==> config.mk <==
export PLATFORM = asap7
export DESIGN_NAME = lottery_draw_tx
export DESIGN_NICKNAME = d
export VERILOG_FILES = /design/src/rtl/lottery_draw_tx.sv
export SDC_FILE = /design/constraint.sdc
export NUM_CORES = 1
export LEC_CHECK = 0
export BUFFER_PORTS_ARGS = -buffer_cell BUFx2_ASAP7_75t_R
export CAP_MARGIN = 15
export CORE_UTILIZATION = 37
export CORNER = WC
export DETAILED_ROUTE_END_ITERATION = 10
export GPL_ROUTABILITY_DRIVEN = 0
export PLACE_DENSITY_LB_ADDON = 0.08
export SETUP_SLACK_MARGIN = 2.0
export SLEW_MARGIN = 40
export SYNTH_ARGS = -nofsm -noshare
export SYNTH_HDL_FRONTEND = slang
export SYNTH_SLANG_ARGS = --single-unit
==> constraint.sdc <==
# times in ps, capacitances in fF
create_clock -name clk -period 420 [get_ports clk]
set_input_delay 63 -clock clk [delete_from_list [all_inputs] [get_ports clk]]
set_output_delay 63 -clock clk [all_outputs]
set_load 0.5 [all_outputs]
==> src/rtl/lottery_draw_tx.sv <==
// lottery_draw_tx: draws a five-digit BCD number from a free-running LFSR,
// shows it on five seven-segment displays and sends it digit by digit over
// the num/insert/finish entry interface.
module lottery_draw_tx #(
    parameter logic [15:0] SEED = 16'h0001,
    parameter int          GAP  = 2
) (
    input  logic        clk,
    input  logic        reset,
    input  logic        draw,
    output logic [3:0]  num,
    output logic        insert,
    output logic        finish,
    output logic        busy,
    output logic        done,
    output logic [19:0] drawn,
    output logic [6:0]  HEX4,
    output logic [6:0]  HEX3,
    output logic [6:0]  HEX2,
    output logic [6:0]  HEX1,
    output logic [6:0]  HEX0
);

    // An all-zero LFSR would lock up, so a zero seed is swapped for a known one.
    localparam logic [15:0] SEED_EFF = (SEED == 16'h0000) ? 16'hACE1 : SEED;
    localparam logic [3:0]  GAP_LAST = 4'(GAP - 1);

    localparam logic [2:0] S_IDLE    = 3'd0;
    localparam logic [2:0] S_CAPTURE = 3'd1;
    localparam logic [2:0] S_SEND    = 3'd2;
    localparam logic [2:0] S_GAP     = 3'd3;
    localparam logic [2:0] S_FINISH  = 3'd4;
    localparam logic [2:0] S_DONE    = 3'd5;

    logic [15:0]     lfsr;
    logic [2:0]      state;
    logic [2:0]      k;          // digit index for capture and send
    logic [3:0]      gcnt;       // remaining gap cycles minus one
    logic [3:0]      fold;
    logic [2:0]      slot;       // packed-array slot of digit k (digit0 in slot 4)
    logic [2:0]      slot_nxt;   // slot of digit k+1
    logic [4:0][3:0] dig_r;
    logic [4:0][6:0] hex_r;

    // Active-low {g,f,e,d,c,b,a} pattern for one BCD digit.
    function automatic logic [6:0] seg7(input logic [3:0] d);
        case (d)
            4'd0:    seg7 = 7'b1000000;
            4'd1:    seg7 = 7'b1111001;
            4'd2:    seg7 = 7'b0100100;
            4'd3:    seg7 = 7'b0110000;
            4'd4:    seg7 = 7'b0011001;
            4'd5:    seg7 = 7'b0010010;
            4'd6:    seg7 = 7'b0000010;
            4'd7:    seg7 = 7'b1111000;
            4'd8:    seg7 = 7'b0000000;
            4'd9:    seg7 = 7'b0010000;
            default: seg7 = 7'b1111111;
        endcase
    endfunction

    // Free-running Fibonacci LFSR; it never pauses, so draw timing adds entropy.
    always_ff @(posedge clk) begin
        if (reset) lfsr <= SEED_EFF;
        else       lfsr <= {lfsr[14:0], lfsr[15] ^ lfsr[13] ^ lfsr[12] ^ lfsr[10]};
    end

    // Fold the low nibble into 0..9 and locate the digit slots for index k.
    always_comb begin
        fold     = (lfsr[3:0] > 4'd9) ? (lfsr[3:0] - 4'd10) : lfsr[3:0];
        slot     = 3'd4 - k;
        slot_nxt = 3'd3 - k;
    end

    // Draw/transmit sequencer; every output is a register updated here.
    always_ff @(posedge clk) begin
        if (reset) begin
            state  <= S_IDLE;
            k      <= '0;
            gcnt   <= '0;
            num    <= '0;
            insert <= 1'b0;
            finish <= 1'b0;
            busy   <= 1'b0;
            done   <= 1'b0;
            dig_r  <= '0;
            hex_r  <= {5{7'b1111111}};
        end else begin
            insert <= 1'b0;
            finish <= 1'b0;
            case (state)
                S_IDLE, S_DONE: begin
                    if (draw) begin
                        state <= S_CAPTURE;
                        k     <= '0;
                        busy  <= 1'b1;
                        done  <= 1'b0;
                    end
                end
                S_CAPTURE: begin
                    dig_r[slot] <= fold;
                    hex_r[slot] <= seg7(fold);
                    if (k == 3'd4) begin
                        state  <= S_SEND;
                        k      <= '0;
                        insert <= 1'b1;
                        num    <= dig_r[4];
                    end else begin
                        k <= k + 3'd1;
                    end
                end
                S_SEND: begin
                    state <= S_GAP;
                    gcnt  <= GAP_LAST;
                end
                S_GAP: begin
                    if (gcnt != 4'd0) begin
                        gcnt <= gcnt - 4'd1;
                    end else if (k == 3'd4) begin
                        state  <= S_FINISH;
                        finish <= 1'b1;
                    end else begin
                        state  <= S_SEND;
                        k      <= k + 3'd1;
                        insert <= 1'b1;
                        num    <= dig_r[slot_nxt];
                    end
                end
                S_FINISH: begin
                    state <= S_DONE;
                    busy  <= 1'b0;
                    done  <= 1'b1;
                end
                default: state <= S_IDLE;
            endcase
        end
    end

    assign drawn = dig_r;
    assign HEX4  = hex_r[4];
    assign HEX3  = hex_r[3];
    assign HEX2  = hex_r[2];
    assign HEX1  = hex_r[1];
    assign HEX0  = hex_r[0];

endmodule

* After elaboration in Yosys (flattened, before gate mapping) *
Memory sizes are Yosys's and may differ from the RTL's.
Index checks and enable logic that the tools add are counted.

cells by class
  add/subtract/negate cells = 5
  order comparisons = 4
  equal/unequal tests = 11
  muxes and demuxes = 35
  bitwise gates (word level) = 4
  reductions and logical operators = 14

operators by type and width
  operator                                                                count
  35-bit bitwise mux                                                      1
  4-bit two-way mux                                                       7
  3-bit two-way mux                                                       8
  7-bit demux with 3-bit select                                           1
  7-bit two-way mux                                                       3
  20-bit bitwise mux                                                      1
  4-bit case mux with 2 select lines                                      2
  3-bit case mux with 5 select lines                                      1
  4-bit binary-select mux with 3-bit select                               1
  4-bit demux with 3-bit select                                           1
  2-bit inequality test (second input constant)                           5
  3-bit equality test (second input constant)                             3
  3-bit case mux with 3 select lines                                      1
  3-bit by 4-bit < comparator with 1-bit output (second input constant)   2
  4-bit AND reduction                                                     2
  3-bit by 2-bit equality test with 1-bit output (second input constant)  2
  1-bit case mux with 2 select lines                                      3
  2-bit nonzero test                                                      3
  1-bit two-way mux                                                       5
  4-bit > comparator (second input constant)                              1
  2-bit AND reduction                                                     2
  4-bit nonzero test                                                      1
  4-bit by 1-bit subtractor with 4-bit output (second input constant)     1
  4-bit subtractor (second input constant)                                1
  other kinds (13)                                                        15

word-level totals
  register bits = 89
  ROM bits = 112
  memories kept = 1

memory list
  memory            words  width  rd ports  clocked after Yosys merged registers in  wr ports  RTL line  RTL
  (name not given)  16     7      1         0                                        0         47        case (d)

* Depth between registers and ports, before layout *
  depth in word-level cells = 6
  gate-level depth with buffers = 9
  mapped depth without buffers = 5

* Worst setup path after synthesis *
OpenSTA, ideal clock, no wires.

  path type = register to register
  start = register k[2]
  end = register dig_r (netlist bit drawn[1])
  library setup time = 27.6 ps
  data arrival time = 371.7 ps
  path slack = 20.8 ps
  stages on the path, launching flop included = 7
  path buffers = 2
  cell sequence = DFFHQNx1 > INVx1 > AND3x1 > BUFx2 > AND2x2 > OA211x2 > BUFx2

between the ends
  word-level cells in the longest chain between the ends = 6
  elaborated cells between the ends (all ways) = 7

ends and longest elaborated chain
  what                                                                                                                                          RTL line  RTL
  from (decl)                                                                                                                                   37        logic [2:0] k;
  from (signal assigned)                                                                                                                        109       k <= k + 3'd1;
  from (signal assigned)                                                                                                                        124       k <= k + 3'd1;
  3-bit subtractor *                                                                                                                            71        slot = 3'd4 - k;
  3-bit by 4-bit < comparator with 1-bit output (implied by the code) / 3-bit by 1-bit >= comparator with 1-bit output (equally long branches)  101       dig_r[slot] <= fold;
  1-bit logical AND (implied by the code)                                                                                                       101
  4-bit two-way mux (implied by the code)                                                                                                       101
  4-bit demux with 3-bit select *                                                                                                               101
  20-bit bitwise mux *                                                                                                                          101
  to (signal, indexed assignment)                                                                                                               101
  to (decl)                                                                                                                                     42        logic [4:0][3:0] dig_r;

Every way passes the cells marked *; elsewhere a longest branch is shown, timed or not.
A chain may end at the register's enable or synchronous reset.

* Worst setup path after layout *
  start = register state[2]
  end = register k[2]

between the ends
  word-level cells in the longest chain between the ends = 4
  elaborated cells between the ends (all ways) = 11

ends and longest elaborated chain
  what                                                                          RTL line  RTL
  from (decl)                                                                   36        logic [2:0] state;
  from (signal assigned)                                                        78        state <= S_IDLE;
  from (signal assigned)                                                        94        state <= S_CAPTURE;
  from (signal assigned)                                                        104       state <= S_SEND;
  3-bit equality test / 3-bit logical NOT (equally long branches)               91        case (state)
  2-bit OR reduction                                                            91
  2-bit inequality test (no line) / 3-bit nonzero test (equally long branches)  --
  4-bit AND reduction (no line)                                                 --

Parallel ways exist; a longest one is shown, timed or not.

==> qor.csv <==
metric,value,unit
h-tree-depth,3,
vias_per_cell,6.47,
n_antenna_cell,0,
core-area,169,um2
fin_skew,6.60,ps
hold_buffers,0,
crit_path_start_kind,register,
yosys.area_share.adder,0.416,%
rsz0062_at_grt,false,
vias,4288,
drv_cap,0,
groute.usage.overall,7.30,%
die_w,15.1,um
power.density,6280,nW/um2
reg2reg_from,state[2],
setup_viol,0,
final.setup.tns,0,ps
clk_pin_slew,41,ps
fill_cells,851,
finalInstanceArea,69.8,um2
synthTopCellsByCount,"DFFHQNx1, INVx1, AO21x1",
leakage,940,nW
reg2regPathDepth,5,
synth_comb_area_leader,simple AND/OR/NAND/NOR gates,
clk_latency,96,ps
synth_area_leaders,"DFFHQNx1, OA211x2, AO21x1, NAND2x1, INVx1",
wirelength,1320,um
yosysMostFrequentCell,DFFHQNx1,
min_from,reset,
ios,66,
ys_seq_area_share,41.1,%
netlist_area,63.1,um2
dp.cells,646,
cp.arrival,478,ps
die_h,15.1,um
ff_latch_area,26.0,um2
first_pass_iters,3,
synth_top_flop_cell,DFFHQNx1,
power,0.000438,W
grt_pass1_wl,2070,um
synth_top_area_share,41.1,%
drtAntennaViolNets,0,
final.min_clock_period,402,ps
route.detailed.drc,0,
final_cells,663,
place.port_buffers,65,
syn_to_final_growth,10.6,%
hpwl,973,um
synth-compound-area-share,21.3,%
yosysWarnings,1,
cts_sinks,89,
rows,48,
grt.overflow.total,0,
drt_iter0_markers,112,
synthXorXnorAreaFrac,1.27,%
syn-num-nets,516,
holdPathStages,3,
synth-seq-cells,89,
final_layout_size_suffix_gt1_share,38.3,%
tritoncts,built,
synth_top_area_cell,DFFHQNx1,
yosys.area_share.simple,22.5,%
cts-root-buf,BUFx4,
clockBufferDepth,2,
top_usage_layer,M2,
grt_pass1_vias,3924,
worst_setup_path_end_kind,register,
maxSlewHeadroom,36.2,%
cp.required,495,ps
ir_worst_vdd,0.00150,V
crit_type,register to register,
use_m2,18.0,%
timing.fmax,2.48,GHz
cp_max_fo,7,
design.die.area,227,um2
hp-class,input port to register,
cp-startpoint,state[2],
syn_inst,513,
ys_types,34,
multiInputGateArea,28.9,um2
async_flop_share,0,%
use_m3,13.3,%
placed_cell_area,67.9,um2
synth_area_per_cell,0.123,um2
start_util,37.4,%
worstMarginPinSlew,204,ps
grt_max_degree,61,
cts_made_buffers,9,
final_core_util,41.4,%
outcome,"finished, final reports clean",
timing.final.crit_share,95.8,%
m4_usage,2.09,%
nNetsFinal,565,
finalHoldViolCount,0,
maxSlewViolCount,0,
wl_per_cell,1.98,um
## repair_timing
item	in CTS	in global routing
endpoints found under the hold margin	0	0
endpoints found under the setup margin	0	17
setup buffers	0	1
gates resized for setup	0	6
## final timing paths
kind	endpoint	slack (ps)
max	k[2]	18
min	k[1]	40
max reg2reg	k[2]	18
min reg2reg	lfsr[15]	65
## logic make-up after synthesis
| family | after synthesis |
|---|---|
| DFF | 89 |
| and+or+nand+nor | 157 |
| adders and majority gates | 2 |
| xor gates and xnor gates | 5 |
| AOI/OAI and AO/OA | 125 |
| buffers and inverters | 135 |
## layout by cell type (no fill, tap or decap), drive strengths merged, types with 9 or more instances in the layout
cell    count
AND3       10
INV        84
AND2       35
OR3        21
NOR2       26
BUF       105
NAND2      43
OA211      40
OA21       10
AO21       51
DFFHQN     89
OR2         9
## worst max-delay path: stages (launching register included)
cell      delay, ps
DFFHQNx1        117
BUFx2            63
MAJx2            45
AO32x1           70
AND4x1           55
OA21x2           32
## per-layer routing
layer  vias up  wire (um)
M2        2306        597
M6           0          0
M4          49         79
M7           -          0
M3         190        598
M1        1743          -
M5           0         41
## registers in the layout, summed over array words and instances (netlist names), 3 cells and up
register	cells
HEX0	7
HEX2	7
drawn	20
num	4
HEX3	7
k	3
lfsr	16
state	3
gcnt	4
HEX4	7
HEX1	7
## metrics by stage
stage | setup WS, ps | hold WS (ps)
final | 17.5 | 40.5
after global routing | 2.72 | 36.1
after CTS | 6.15 | 35.1
after detailed placement | 10.3 | 72.1
after global placement | 14.2 | 72.6
after floorplan | 20.8 | 71.7
## power breakdown
group | internal [W] | switching [W]
sequential | 0.000215 | 0.00000609
clock | 0.0000453 | 0.0000685
combinational | 0.0000473 | 0.0000552
total | 0.000308 | 0.000130
## area by class of cell
cell class	count	share of cell area (%)
flip-flops and latches	89	37.2
well taps	96	4.01
clock buffers	12	1.82
multi-input cells	289	41.4
inverters	80	5.16
repair buffers	93	9.99
clock inverters	4	0.460
(Power assumes the default switching activity.)
